### config.mk
export PLATFORM = asap7
export DESIGN_NAME = flex_timer
export DESIGN_NICKNAME = d
export VERILOG_FILES = /design/src/rtl/flex_timer_pkg.sv /design/src/rtl/flex_timer_tick_prescaler.sv /design/src/rtl/flex_timer.sv
export SDC_FILE = /design/constraint.sdc
export NUM_CORES = 1
export LEC_CHECK = 0
export BUFFER_PORTS_ARGS = -buffer_cell BUFx2_ASAP7_75t_R
export CAP_MARGIN = 10
export CORE_ASPECT_RATIO = 1.2
export CORE_UTILIZATION = 30
export CORNER = BC
export DETAILED_ROUTE_END_ITERATION = 10
export PLACE_DENSITY = 0.5
export SYNTH_ARGS = -nofsm -noshare
export SYNTH_HDL_FRONTEND = slang
export SYNTH_HIERARCHICAL = 1
export SYNTH_MINIMUM_KEEP_SIZE = 0
export SYNTH_SLANG_ARGS = --single-unit
### constraint.sdc
# times in ps, capacitances in fF
create_clock -name clk -period 610 [get_ports clk]
set_clock_uncertainty 20 [all_clocks]
set_input_delay 30.5 -clock clk [delete_from_list [all_inputs] [get_ports clk]]
set_output_delay 30.5 -clock clk [all_outputs]
set_load 0.5 [all_outputs]
### src/rtl/flex_timer_pkg.sv
// flex_timer_pkg: shared types for the flex_timer counter block
package flex_timer_pkg;
  typedef enum logic [1:0] {
    MODE_WRAP    = 2'b00,
    MODE_SAT     = 2'b01,
    MODE_ONESHOT = 2'b10,
    MODE_RSVD    = 2'b11
  } timer_mode_t;
endpackage

### src/rtl/flex_timer_tick_prescaler.sv
// tick_prescaler: emits one tick every prescale_val+1 enabled cycles
module tick_prescaler #(
  parameter int NUM_PRE_BITS = 4
) (
  input  logic                    clk,
  input  logic                    nrst,
  input  logic                    clear,
  input  logic                    enable,
  input  logic [NUM_PRE_BITS-1:0] prescale_val,
  output logic                    tick
);
  logic [NUM_PRE_BITS-1:0] r_cnt;
  assign tick = enable && (r_cnt == prescale_val);
  always_ff @(posedge clk or negedge nrst) begin
    if (!nrst) r_cnt <= '0;
    else if (clear) r_cnt <= '0;
    else if (enable) r_cnt <= tick ? '0 : r_cnt + 1'b1;
  end
endmodule

### src/rtl/flex_timer.sv
// flex_timer: prescaled up/down counter with wrap, saturate and one-shot modes
module flex_timer
  import flex_timer_pkg::*;
#(
  parameter int NUM_CNT_BITS = 8,
  parameter int NUM_PRE_BITS = 4
) (
  input  logic                    clk,
  input  logic                    nrst,
  input  logic                    clear,
  input  logic                    count_enable,
  input  logic                    up_down,
  input  logic [1:0]              mode,
  input  logic                    load,
  input  logic [NUM_CNT_BITS-1:0] load_val,
  input  logic [NUM_CNT_BITS-1:0] rollover_val,
  input  logic [NUM_PRE_BITS-1:0] prescale_val,
  output logic [NUM_CNT_BITS-1:0] count_out,
  output logic                    rollover_flag,
  output logic                    rollover_pulse,
  output logic                    done
);
  logic [NUM_CNT_BITS-1:0] r_count, w_next, w_step, w_term_val, w_tick_val;
  logic r_flag, r_pulse, r_done;
  logic w_tick, w_rv_zero, w_at_term, w_event, w_wrap, w_restart;
  timer_mode_t w_mode;
  tick_prescaler #(.NUM_PRE_BITS(NUM_PRE_BITS)) u_pre (
    .clk(clk),
    .nrst(nrst),
    .clear(clear | load),
    .enable(count_enable && !r_done),
    .prescale_val(prescale_val),
    .tick(w_tick)
  );
  assign w_mode     = timer_mode_t'(mode);
  assign w_wrap     = (w_mode == MODE_WRAP) || (w_mode == MODE_RSVD);
  assign w_rv_zero  = (rollover_val == '0);
  assign w_restart  = clear | load;
  // an up count beyond rollover_val counts as sitting at the terminal
  assign w_at_term  = up_down ? (r_count >= rollover_val) : (r_count == '0);
  assign w_event    = w_tick && w_at_term && !w_rv_zero;
  assign w_term_val = up_down ? rollover_val : '0;
  assign w_step     = up_down ? r_count + 1'b1 : r_count - 1'b1;
  assign w_tick_val = w_rv_zero ? '0 :
                      !w_at_term ? w_step :
                      w_wrap ? (up_down ? '0 : rollover_val) : r_count;
  assign w_next     = clear ? '0 : load ? load_val : w_tick ? w_tick_val : r_count;
  always_ff @(posedge clk or negedge nrst) begin
    if (!nrst) begin
      r_count <= '0;
      r_flag  <= 1'b0;
      r_pulse <= 1'b0;
      r_done  <= 1'b0;
    end else begin
      r_count <= w_next;
      r_flag  <= (w_next == w_term_val) && !w_rv_zero;
      r_pulse <= !w_restart && w_event;
      r_done  <= !w_restart && (r_done || (w_event && w_mode == MODE_ONESHOT));
    end
  end
  assign count_out      = r_count;
  assign rollover_flag  = r_flag;
  assign rollover_pulse = r_pulse;
  assign done           = r_done;
endmodule
==> summary.txt, run 1 <==
============================================================================
Maximum achievable frequency                                        2640 MHz
Worst Setup Slack, final                                              231 ps
Most common cell after layout, fill and taps aside              BUFx2_ASAP7_75t_R
Starting Density                                                       30.7%
Worst Path Max Fanout                                                      9
Detailed Place HPWL                                              631 microns
Xor/xnor cell area share of the yosys netlist                          9.69%
Switching power as a share of total power                              42.8%
Largest buffer count on any clock path                                     2
Vias after detailed routing                                             2577
Clock period minus worst slack                                        379 ps
Number of cells on the worst reg-to-reg path                              14
Per-cell via count in the routed design                                 6.78
Critical path data arrival time                                       385 ps
Clock sink total                                                          15
Mean routed wirelength per cell                                 2.10 microns
Multi-input combinational cell area                               21.2 sq um
Reg-to-reg endpoint                                             rollover_flag$_DFF_PN0_
Sequential cell area fraction in the yosys report                      18.8%
Horizontal die dimension                                        11.2 microns
Register bit total from synthesis                                         15
Setup_tns                                                               0 ps
Sequential cell area                                              5.69 sq um
Slew Limit Fails                                                           0
Overall overflow remaining after global route                              0
RSZ-0062 raised after global routing                                   false
Non-Filler Cell Area, Final                                       35.4 sq um
Last element of the critical path                               rollover_flag$_DFF_PN0_
Mean Syn Cell Area                                               0.121 sq um
# setup viols final                                                        0
Post-synthesis instance total                                            249
Hold Startpoint                                                  load_val[0]
Share of post-route cells with drive strength above 1                  39.7%
Worst-case setup slack after placement                                234 ps
Wire length of the first global-routing pass                    1220 microns
Count of H-tree levels built during CTS                                    1
Detailed Routing Iterations Pass 1                                         4
Max Cap Viol                                                               0
Result of the run                                               complete, no violations
Adder-cell share of the synthesized area                               1.54%
Slew of the pin with the lowest slew margin                           101 ps
Cell Pwr Density                                                3480 nW/um^2
Number of clock buffers inserted by TritonCTS                              3
Fillcell total                                                           539
Maximum number of pins on one net before global-route repair              32
Post-route insts no fill                                                 380
Startpoint of the most critical register-to-register path       done$_DFF_PN0_
Kind of launch point of the worst setup path                       flip-flop
Cell internal pwr                                                  0.0704 mW
Total of cells resized after clock tree synthesis                          0
Post-detailed-route DRC marker count                                       0
Sequential Power Share                                                 25.4%
Clock group share of total power                                       21.9%
Placed Area                                                       34.4 sq um
Violation count after the first detailed-routing iteration                81
Global placement routability congestion                                0.563
Net total in the final layout                                            330
Post CTS Setup Buffer Count                                                0
Worst Path Required                                                   616 ps
Type of the worst min-delay path                                      in2reg
Clock tree from TritonCTS                                               done
Leakage power figure                                                 19.0 nW
Number of placement rows                                                  40
WHS                                                                  1.57 ps
Cell Area, Synth                                                  30.3 sq um
Crit path kind                                                       reg2reg
Number of library cell types mapped by synthesis                          47
Detail Route Antenna Nets                                                  0
Wire length on M4                                                 59 microns
Vert. Die Dim                                                     13 microns
Worst rel slew slack                                                   68.3%
Die Footprint                                                      145 sq um
Wire length on M2                                                288 microns
Crit path capture type                                             flip-flop
Compound-Gate Fraction of Synth Area                                   34.1%
Combinational family with the most area after synthesis         compound AO/OA/AOI/OAI gates
Area grow syn2layout                                                   17.1%
Share of total power in combinational logic                            52.7%
Beginning of the critical path                                  done$_DFF_PN0_
Worst reg-to-reg setup slack                                          231 ps
Aggregate global-route resource usage                                  6.76%
Vias in the first global route                                          2438
Simple-gate share of the synthesized area                              24.6%
Maximum resistive drop on vdd                                       0.587 mV
CTS Root Buffer Type                                            BUFx4_ASAP7_75t_R
Period utilisation layout                                              62.1%
Core box area                                                     98.6 sq um
Clock transition at the registers of the reported paths                16 ps
I/O pins                                                                  39
Insertion delay to the later sink of the worst-skew pair               39 ps
Top library cells by usage in the layout, fill and taps aside   BUFx2_ASAP7_75t_R, INVx1_ASAP7_75t_R, AO21x1_ASAP7_75t_R, DFFASRHQNx1_ASAP7_75t_R, TIEHIx1_ASAP7_75t_R
PortBufs                                                                  38
M3 routed wirelength                                             420 microns
Final Hold Fails                                                           0
Total Routed Length                                              799 microns
Antenna Cells                                                              0
Placed cell count                                                        367
Net Sw Power                                                       0.0527 mW
Total number of yosys warnings                                            33
============================================================================
-- synthesized netlist by cell type (all sizes together) --
master,count,area [sq um]
INV,40,1.78
BUF,13,1.55
AND4,7,0.758
AND3,11,1.08
AND5,2,0.583
AO221,7,1.04
FA,1,0.204
AO22,3,0.408
NOR3,2,0.321
AND2,9,0.787
NAND2,11,0.962
AOI22,4,0.583
OA21,13,1.33
OR3,10,0.889
XNOR2,10,1.65
OAI22,2,0.292
AOI211,3,0.525
OA22,2,0.292
AOI221,2,0.408
AO32,7,0.816
DFFASRHQN,15,5.69
AO21,18,1.59
AO211,1,0.233
OAI21,6,0.700
XOR2,8,1.28
AOI21,4,0.467
OR2,3,0.262
MAJ,2,0.262
OA222,1,0.175
NAND3,1,0.160
OA33,2,0.292
AO31,1,0.233
TIEHI,2,0.0875
OR4,5,0.510
NOR2,13,1.14
OA211,8,0.933
-- critical path, cell delays in order, from the launching register on --
cell	delay [ps]
DFFASRHQNx1_ASAP7_75t_R	43
AND2x2_ASAP7_75t_R	24
OA21x2_ASAP7_75t_R	18
AND3x4_ASAP7_75t_R	22
NAND2x1_ASAP7_75t_R	10
INVx1_ASAP7_75t_R	28
OAI21x1_ASAP7_75t_R	32
AO21x1_ASAP7_75t_R	21
OA211x2_ASAP7_75t_R	24
AO221x2_ASAP7_75t_R	31
INVx3_ASAP7_75t_R	9
XNOR2x1_ASAP7_75t_R	7
OA33x2_ASAP7_75t_R	29
OAI22x1_ASAP7_75t_R	12
AND5x2_ASAP7_75t_R	31
-- metrics by stage --
step,total power [mW],utilization (%)
floorplan,0.0844,-
global placement,0.0956,34.9
detailed placement,0.0956,34.9
CTS,0.123,35.9
global route,0.128,35.9
finish,0.123,35.9
-- metal layers --
metal / track usage, % / vias up / part of all wire (%)
M1: - / 976 / -
M2: 14.1 / 1441 / 36
M3: 15.1 / 136 / 53
M4: 1.15 / 24 / 7.4
M5: 2.11 / 0 / 3.8
M6: 0 / 0 / 0
M7: 0 / - / 0
-- worst min path at each step --
stage | cells past startpoint | to | slack, ps
3_5_place_dp | 1 | count_out[2]$_DFF_PN0_ | 16
4_1_cts | 3 | count_out[4]$_DFF_PN0_ | 0.09
3_3_place_gp | 1 | count_out[2]$_DFF_PN0_ | 16
5_1_grt | 3 | count_out[7]$_DFF_PN0_ | 3
6_report | 4 | count_out[0]$_DFF_PN0_ | 2
2_1_floorplan | 0 | count_out[0]$_DFF_PN0_ | -6
-- timing repair --
action / 4_1_cts / 5_1_grt
endpoints found under the setup margin: 0 / 0
endpoints found under the hold margin: 20 / 1
hold buffers: 8 / 1
-- cell type report --
| class | count | area share, % |
|---|---|---|
| well taps | 80 | 6.58 |
| clock buffers | 3 | 0.864 |
| repair buffers | 47 | 9.67 |
| flip-flops and latches | 15 | 16.0 |
| clock inverters | 1 | 0.247 |
| inverters | 40 | 5.02 |
| multi-input cells | 179 | 59.7 |
| tie cells | 15 | 1.85 |
-- state kept, by name, indices dropped and copies added, names as in the netlist --
name and cells:
u_pre/r_cnt 4, done 1, count_out 8, rollover_flag 1, rollover_pulse 1
-- cell families after synthesis --
| kind of cell | Yosys count |
|---|---|
| flip-flops | 15 |
| AO/OA/AOI/OAI | 84 |
| AND/OR/NAND/NOR | 74 |
| other | 2 |
| XOR/XNOR | 18 |
| buffers and inverters | 53 |
| adder cells (fa/ha/maj) | 3 |
-- power by group through the flow --
stage	combinational, mW	clock [mW]	sequential, mW
final	0.0649	0.0270	0.0313
after global routing	0.0676	0.0285	0.0317
after CTS	0.0647	0.0272	0.0314
after detailed placement	0.0636	0	0.0320
after global placement	0.0636	0	0.0320
after floorplan	0.0569	0	0.0275
Note: power is estimated with default switching activity, not from simulation.
==> run 2: changes to the inputs <==
- clock period: 610 -> 383 ps (I/O delays scaled with it)
==> run 2 against run 1 <==
  * Global-route usage up 0.11 points
  * Register-to-register slack worse by 200 ps
  * Clock-buffer cell count up 1
  * Utilization up 1.7 points
  * Via count up 3.0%
  * Critical path type unchanged
  * Critical endpoint unchanged
  * Largest cell class unchanged
==> summary.txt, run 2 (synthesized netlist as in run 1, its figures left out) <==
====================================================================================
Net total in the final layout                                                    350
Number of clock buffers inserted by TritonCTS                                      3
Period utilisation layout                                                      92.0%
Detailed Routing Iterations Pass 1                                                 4
Die Footprint                                                              145 sq um
Leakage power figure                                                         20.6 nW
Wire length on M4                                                         53 microns
Wire length of the first global-routing pass                            1250 microns
Critical path data arrival time                                               358 ps
Total Routed Length                                                      810 microns
Per-cell via count in the routed design                                         6.64
Most common cell after layout, fill and taps aside                      BUFx2_ASAP7_75t_R
Crit path kind                                                               reg2reg
Top library cells by usage in the layout, fill and taps aside           BUFx2_ASAP7_75t_R, INVx1_ASAP7_75t_R, AO21x1_ASAP7_75t_R, DFFASRHQNx1_ASAP7_75t_R, TIEHIx1_ASAP7_75t_R
Setup_tns                                                                       0 ps
I/O pins                                                                          39
Family with the most delay on the worst path                            compound AO/OA/AOI/OAI gates
Detailed Place HPWL                                                      644 microns
PortBufs                                                                          38
Topmost layer with routed signal wires                                            M5
Horizontal die dimension                                                11.2 microns
Vert. Die Dim                                                             13 microns
Clock sink total                                                                  15
Violation count after the first detailed-routing iteration                        85
Post-detailed-route DRC marker count                                               0
Number of placement rows                                                          40
Largest buffer count on any clock path                                             2
Share of post-route cells with drive strength above 1                          43.4%
Result of the run                                                       complete, no violations
Placed Area                                                               35.1 sq um
Clock period minus worst slack                                                352 ps
Maximum resistive drop on vdd                                                1.51 mV
Maximum achievable frequency                                                2840 MHz
Clock transition at the registers of the reported paths                        15 ps
Aggregate global-route resource usage                                          6.87%
Slew of the pin with the lowest slew margin                                  76.9 ps
Max Cap Viol                                                                       0
Mean routed wirelength per cell                                         2.03 microns
Worst rel slew slack                                                           76.0%
RSZ-0062 raised after global routing                                           false
Detail Route Antenna Nets                                                          0
Type of the worst min-delay path                                              in2reg
Cell Pwr Density                                                        5820 nW/um^2
Crit path capture type                                                     flip-flop
Count of H-tree levels built during CTS                                            1
Vias after detailed routing                                                     2654
Cell with the biggest individual delay on the critical path             DFFASRHQNx1_ASAP7_75t_R
Insertion delay to the later sink of the worst-skew pair                       38 ps
Starting Density                                                               30.7%
Count of buffering cells on the critical path with inverters included              4
Worst Path Max Fanout                                                              8
Global placement routability congestion                                        0.555
Cell-by-cell trace of the critical path                                 INVx1 -> OA222x2 -> NAND2x1 -> INVx1 -> BUFx3 -> OA211x2 -> OA211x2 -> AO221x2 -> INVx3 -> XNOR2x1 -> OA33x2 -> OAI22x1 -> AND5x2
Peak per-stage delay on the critical path                                      50 ps
Vias in the first global route                                                  2552
Area grow syn2layout                                                           22.8%
Antenna Cells                                                                      0
Maximum number of pins on one net before global-route repair                      24
CTS Root Buffer Type                                                    BUFx4_ASAP7_75t_R
Clock tree from TritonCTS                                                       done
Core box area                                                             98.6 sq um
Overall overflow remaining after global route                                      0
Final Hold Fails                                                                   0
Kind of launch point of the worst setup path                               flip-flop
Wire length on M2                                                        304 microns
Non-Filler Cell Area, Final                                               37.1 sq um
Total of cells resized after clock tree synthesis                                  0
Max reg flops                                                                      8
# setup viols final                                                                0
Fillcell total                                                                   547
Worst Path Required                                                           388 ps
Slew Limit Fails                                                                   0
M3 routed wirelength                                                     433 microns
====================================================================================
[run 2: cell types whose count changed in the layout (fill, tap and decap cells not counted), sizes merged]
cell and delta:
INV -1, BUF +21
[run 2: layer usage]
layer	up-vias	global-route usage [%]
M3	136	15.4
M1	1017	-
M5	0	1.74
M7	-	0
M4	19	1.09
M6	0	0
M2	1482	14.8
[run 2: repair_timing]
item / in CTS / in global routing
setup buffers: 0 / 0
hold buffers: 21 / 0
endpoints found under the hold margin: 24 / 0
[run 2: area by class of cell]
| cell class | instances | area (sq um) | area share, % |
|---|---|---|---|
| well taps | 80 | 2.33 | 6.28 |
| repair buffers | 67 | 5.00 | 13.5 |
| multi-input cells | 179 | 21.2 | 56.9 |
| clock buffers | 4 | 0.539 | 1.45 |
| tie cells | 15 | 0.656 | 1.77 |
| flip-flops and latches | 15 | 5.69 | 15.3 |
| inverters | 40 | 1.78 | 4.79 |
[run 2: final timing paths]
check                      cells past startpoint                         end  slack (ps)                  startpoint
hold / removal                                 4      count_out[1]$_DFF_PN0_         0.2                 load_val[1]
min in group asynchronous                      5      count_out[7]$_DFF_PN0_          12                        nrst
hold reg to reg                                2  u_pre/r_cnt[2]$_DFFE_PN0P_          41  u_pre/r_cnt[2]$_DFFE_PN0P_
max in group asynchronous                      5      count_out[0]$_DFF_PN0_         316                        nrst
setup reg to reg                              13     rollover_flag$_DFF_PN0_          31  u_pre/r_cnt[1]$_DFFE_PN0P_
setup / recovery                              13     rollover_flag$_DFF_PN0_          31  u_pre/r_cnt[1]$_DFFE_PN0P_
[run 2: tightest hold or removal path: stages]
cell and delay (ps):
BUFx2_ASAP7_75t_R 10, BUFx2_ASAP7_75t_R 13, OAI21x1_ASAP7_75t_R 8, AOI221x1_ASAP7_75t_R 18
[run 2: stage by stage]
stage                     std cells  hold slack (ps)  power (mW)  setup slack [ps]  utilization (%)
final                           400            0.208       0.216              30.8             37.7
after global routing            400             1.45       0.223              20.3             37.7
after CTS                       400            0.246       0.217              31.5             37.7
after detailed placement        375             4.98       0.155              33.4             35.6
after global placement          375             5.96       0.155              37.9             35.6
after floorplan                 262            -17.8       0.134              30.0                -
[run 2: report_power, final]
part | leakage, nW | internal, mW | total (mW) | switching (mW)
registers | 1.57 | 0.0402 | 0.0464 | 0.00622
clock network | 0.457 | 0.0363 | 0.0574 | 0.0212
logic | 18.5 | 0.0558 | 0.113 | 0.0568
total | 20.6 | 0.132 | 0.216 | 0.0841
==> run 3: changes to the inputs <==
- SYNTH_HIERARCHICAL: 1 -> unset
- SYNTH_MINIMUM_KEEP_SIZE: 0 -> unset
==> run 3 against run 2 <==
  * Critical path depth down 3
  * Utilization down 0.12 points
  * Synthesized cell count down 3.6%
  * Routed wire length down 2.6%
  * Global-route usage down 0.12 points
  * Via count down 5.9%
  * Clock power down 13%
  * Largest cell class unchanged
  * Highest routed layer unchanged
  * Hold slack better by 0.053 ps
  * Combinational power about the same
  * Register-to-register slack better by 11 ps
==> summary.txt, run 3 <==
============================================================================
Kind of launch point of the worst setup path                       flip-flop
Horizontal die dimension                                        11.0 microns
Maximum resistive drop on vdd                                        1.20 mV
Depth of the worst hold-timing path                                        4
Post CTS Setup Buffer Count                                                0
Post-route total power                                              0.208 mW
Share of flip-flops with an asynchronous set or reset                   100%
Top library cells by usage in the layout, fill and taps aside   BUFx2_ASAP7_75t_R, INVx1_ASAP7_75t_R, OA21x2_ASAP7_75t_R
Maximum achievable frequency                                        2930 MHz
Non-Filler Cell Area, Final                                       35.7 sq um
CTS Root Buffer Type                                            BUFx2_ASAP7_75t_R
Worst Path Required                                                   384 ps
Leakage power figure                                                 19.6 nW
Aggregate global-route resource usage                                  6.76%
Result of the run                                               complete, no violations
Wire length on M4                                                 46 microns
Detail Route Antenna Nets                                                  0
Clock period minus worst slack                                        341 ps
Crit path kind                                                       reg2reg
Detailed Routing Iterations Pass 1                                         3
Starting Density                                                       31.0%
Crit path capture type                                             flip-flop
Vert. Die Dim                                                   12.9 microns
Yosys top cell by area                                          DFFASRHQNx1_ASAP7_75t_R
Sequential cell area fraction in the yosys report                      19.3%
Count of H-tree levels built during CTS                                    1
Worst Path Max Fanout                                                     10
Violation count after the first detailed-routing iteration                52
Slew of the pin with the lowest slew margin                          86.5 ps
Insertion delay to the later sink of the worst-skew pair               34 ps
Clock tree from TritonCTS                                               done
Global placement routability congestion                                0.556
Leading post-synthesis cells by instance count                  INVx1_ASAP7_75t_R, OA21x2_ASAP7_75t_R, AO21x1_ASAP7_75t_R, DFFASRHQNx1_ASAP7_75t_R, XNOR2x2_ASAP7_75t_R
Type of the worst min-delay path                                      in2reg
I/O pins                                                                  39
Most repeated cell in the gate-level netlist after synthesis    INVx1_ASAP7_75t_R
PortBufs                                                                  38
Share of post-route cells with drive strength above 1                  45.4%
Total Routed Length                                              789 microns
# setup viols final                                                        0
Area grow syn2layout                                                   21.1%
Number of library cell types mapped by synthesis                          46
Mean Syn Cell Area                                               0.123 sq um
Max reg flops                                                              8
Post-synthesis instance total                                            240
Per-cell via count in the routed design                                 6.57
Die Footprint                                                      142 sq um
Vias after detailed routing                                             2498
Clock sink total                                                          15
Maximum number of pins on one net before global-route repair              16
Final Hold Fails                                                           0
Worst rel slew slack                                                   73.0%
Cell Pwr Density                                                5820 nW/um^2
Largest buffer count on any clock path                                     2
Net total in the final layout                                            332
Setup_tns                                                               0 ps
Critical path data arrival time                                       343 ps
Antenna Cells                                                              0
Most common cell after layout, fill and taps aside              BUFx2_ASAP7_75t_R
Slew Limit Fails                                                           0
Cell Area, Synth                                                  29.5 sq um
Vias in the first global route                                          2329
Total number of yosys warnings                                             1
Core box area                                                     95.0 sq um
Wire length of the first global-routing pass                    1210 microns
Predominant post-synthesis flop cell                            DFFASRHQNx1_ASAP7_75t_R
Overall overflow remaining after global route                              0
Max Cap Viol                                                               0
Post-detailed-route DRC marker count                                       0
Area fraction of the dominant cell type after synthesis                19.3%
Dominant cells by area after synthesis                          DFFASRHQNx1_ASAP7_75t_R, XNOR2x2_ASAP7_75t_R, OA21x2_ASAP7_75t_R
Wire length on M2                                                335 microns
Register bit total from synthesis                                         15
RSZ-0062 raised after global routing                                   false
Number of placement rows                                                  39
Clock transition at the registers of the reported paths                24 ps
Detailed Place HPWL                                              620 microns
Period utilisation layout                                              89.1%
M3 routed wirelength                                             382 microns
Number of clock buffers inserted by TritonCTS                              3
Mean routed wirelength per cell                                 2.08 microns
Number of cells on the worst reg-to-reg path                              10
Placed Area                                                       34.1 sq um
============================================================================
run 3: changes by cell type after synthesis, sizes merged, moves of 4 or more:
cell	delta
OA211	-4
XNOR2	+6
OA31	+4
AO32	-4
INV	-8
OA21	+8
run 3: power breakdown:
group	leakage (nW)	switching, mW	internal [mW]
registers	1.57	0.00791	0.0402
clock network	0.359	0.0219	0.0282
logic	17.7	0.0519	0.0577
total	19.6	0.0818	0.126
run 3: logic make-up after synthesis:
| family | count (synthesis) | share of synthesized area [%] |
|---|---|---|
| AOI/OAI and AO/OA | 79 | 32.8 |
| and+or+nand+nor | 73 | 24.4 |
| DFF | 15 | 19.3 |
| other | 1 | 0.148 |
| buffers and inverters | 48 | 10.2 |
| adders and majority gates | 3 | 1.58 |
| xor gates and xnor gates | 21 | 11.5 |
run 3: worst max-delay path, cell delays in order, from the launching register on:
cell                     delay, ps
DFFASRHQNx1_ASAP7_75t_R         70
FAx1_ASAP7_75t_R                48
AND2x2_ASAP7_75t_R              24
AO22x1_ASAP7_75t_R              19
XNOR2x2_ASAP7_75t_R             21
AND4x1_ASAP7_75t_R              24
OA31x2_ASAP7_75t_R              22
OA211x2_ASAP7_75t_R             20
AO21x1_ASAP7_75t_R              11
AND4x1_ASAP7_75t_R              23
AND4x2_ASAP7_75t_R              25
run 3: metal layers:
metal  global-route usage, %  part of all wire, %
M5                      1.93                  3.0
M2                      15.6                   42
M7                         0                    0
M6                         0                    0
M4                      1.75                  5.8
M3                      13.6                   48
run 3: timing repair:
action	in CTS	in global routing
hold buffers	16	0
gates resized for setup	0	0
hold endpoints to repair	21	0
run 3: final cells by class:
type / instances / area [sq um]
Clock buffer: 4 / 0.452
Inverter: 32 / 1.43
Tie cell: 15 / 0.656
Fill cell: 505 / 59.3
Multi-Input combinational cell: 176 / 20.7
Tap cell: 78 / 2.27
Timing Repair Buffer: 60 / 4.46
Sequential cell: 15 / 5.69
run 3: final timing paths:
| kind | start | endpoint | slack [ps] |
|---|---|---|---|
| setup / recovery | count_out[0]$_DFF_PN0_ | rollover_flag$_DFF_PN0_ | 42 |
| hold / removal | load_val[6] | count_out[6]$_DFF_PN0_ | 0.3 |
| setup reg to reg | count_out[0]$_DFF_PN0_ | rollover_flag$_DFF_PN0_ | 42 |
| hold reg to reg | u_pre.r_cnt[3]$_DFFE_PN0P_ | u_pre.r_cnt[3]$_DFFE_PN0P_ | 41 |
| max in group asynchronous | nrst | count_out[2]$_DFF_PN0_ | 328 |
| min in group asynchronous | nrst | count_out[3]$_DFF_PN0_ | 2 |
run 3: through the flow:
step	hold WS, ps	util, %	cells	setup slack (ps)
after floorplan	-17.8	-	254	68.8
after global placement	5.81	35.9	360	47.8
after detailed placement	5.80	35.9	360	45.6
after CTS	0.523	37.6	380	42.9
after global routing	0.784	37.6	380	33.4
final	0.262	37.6	380	41.7
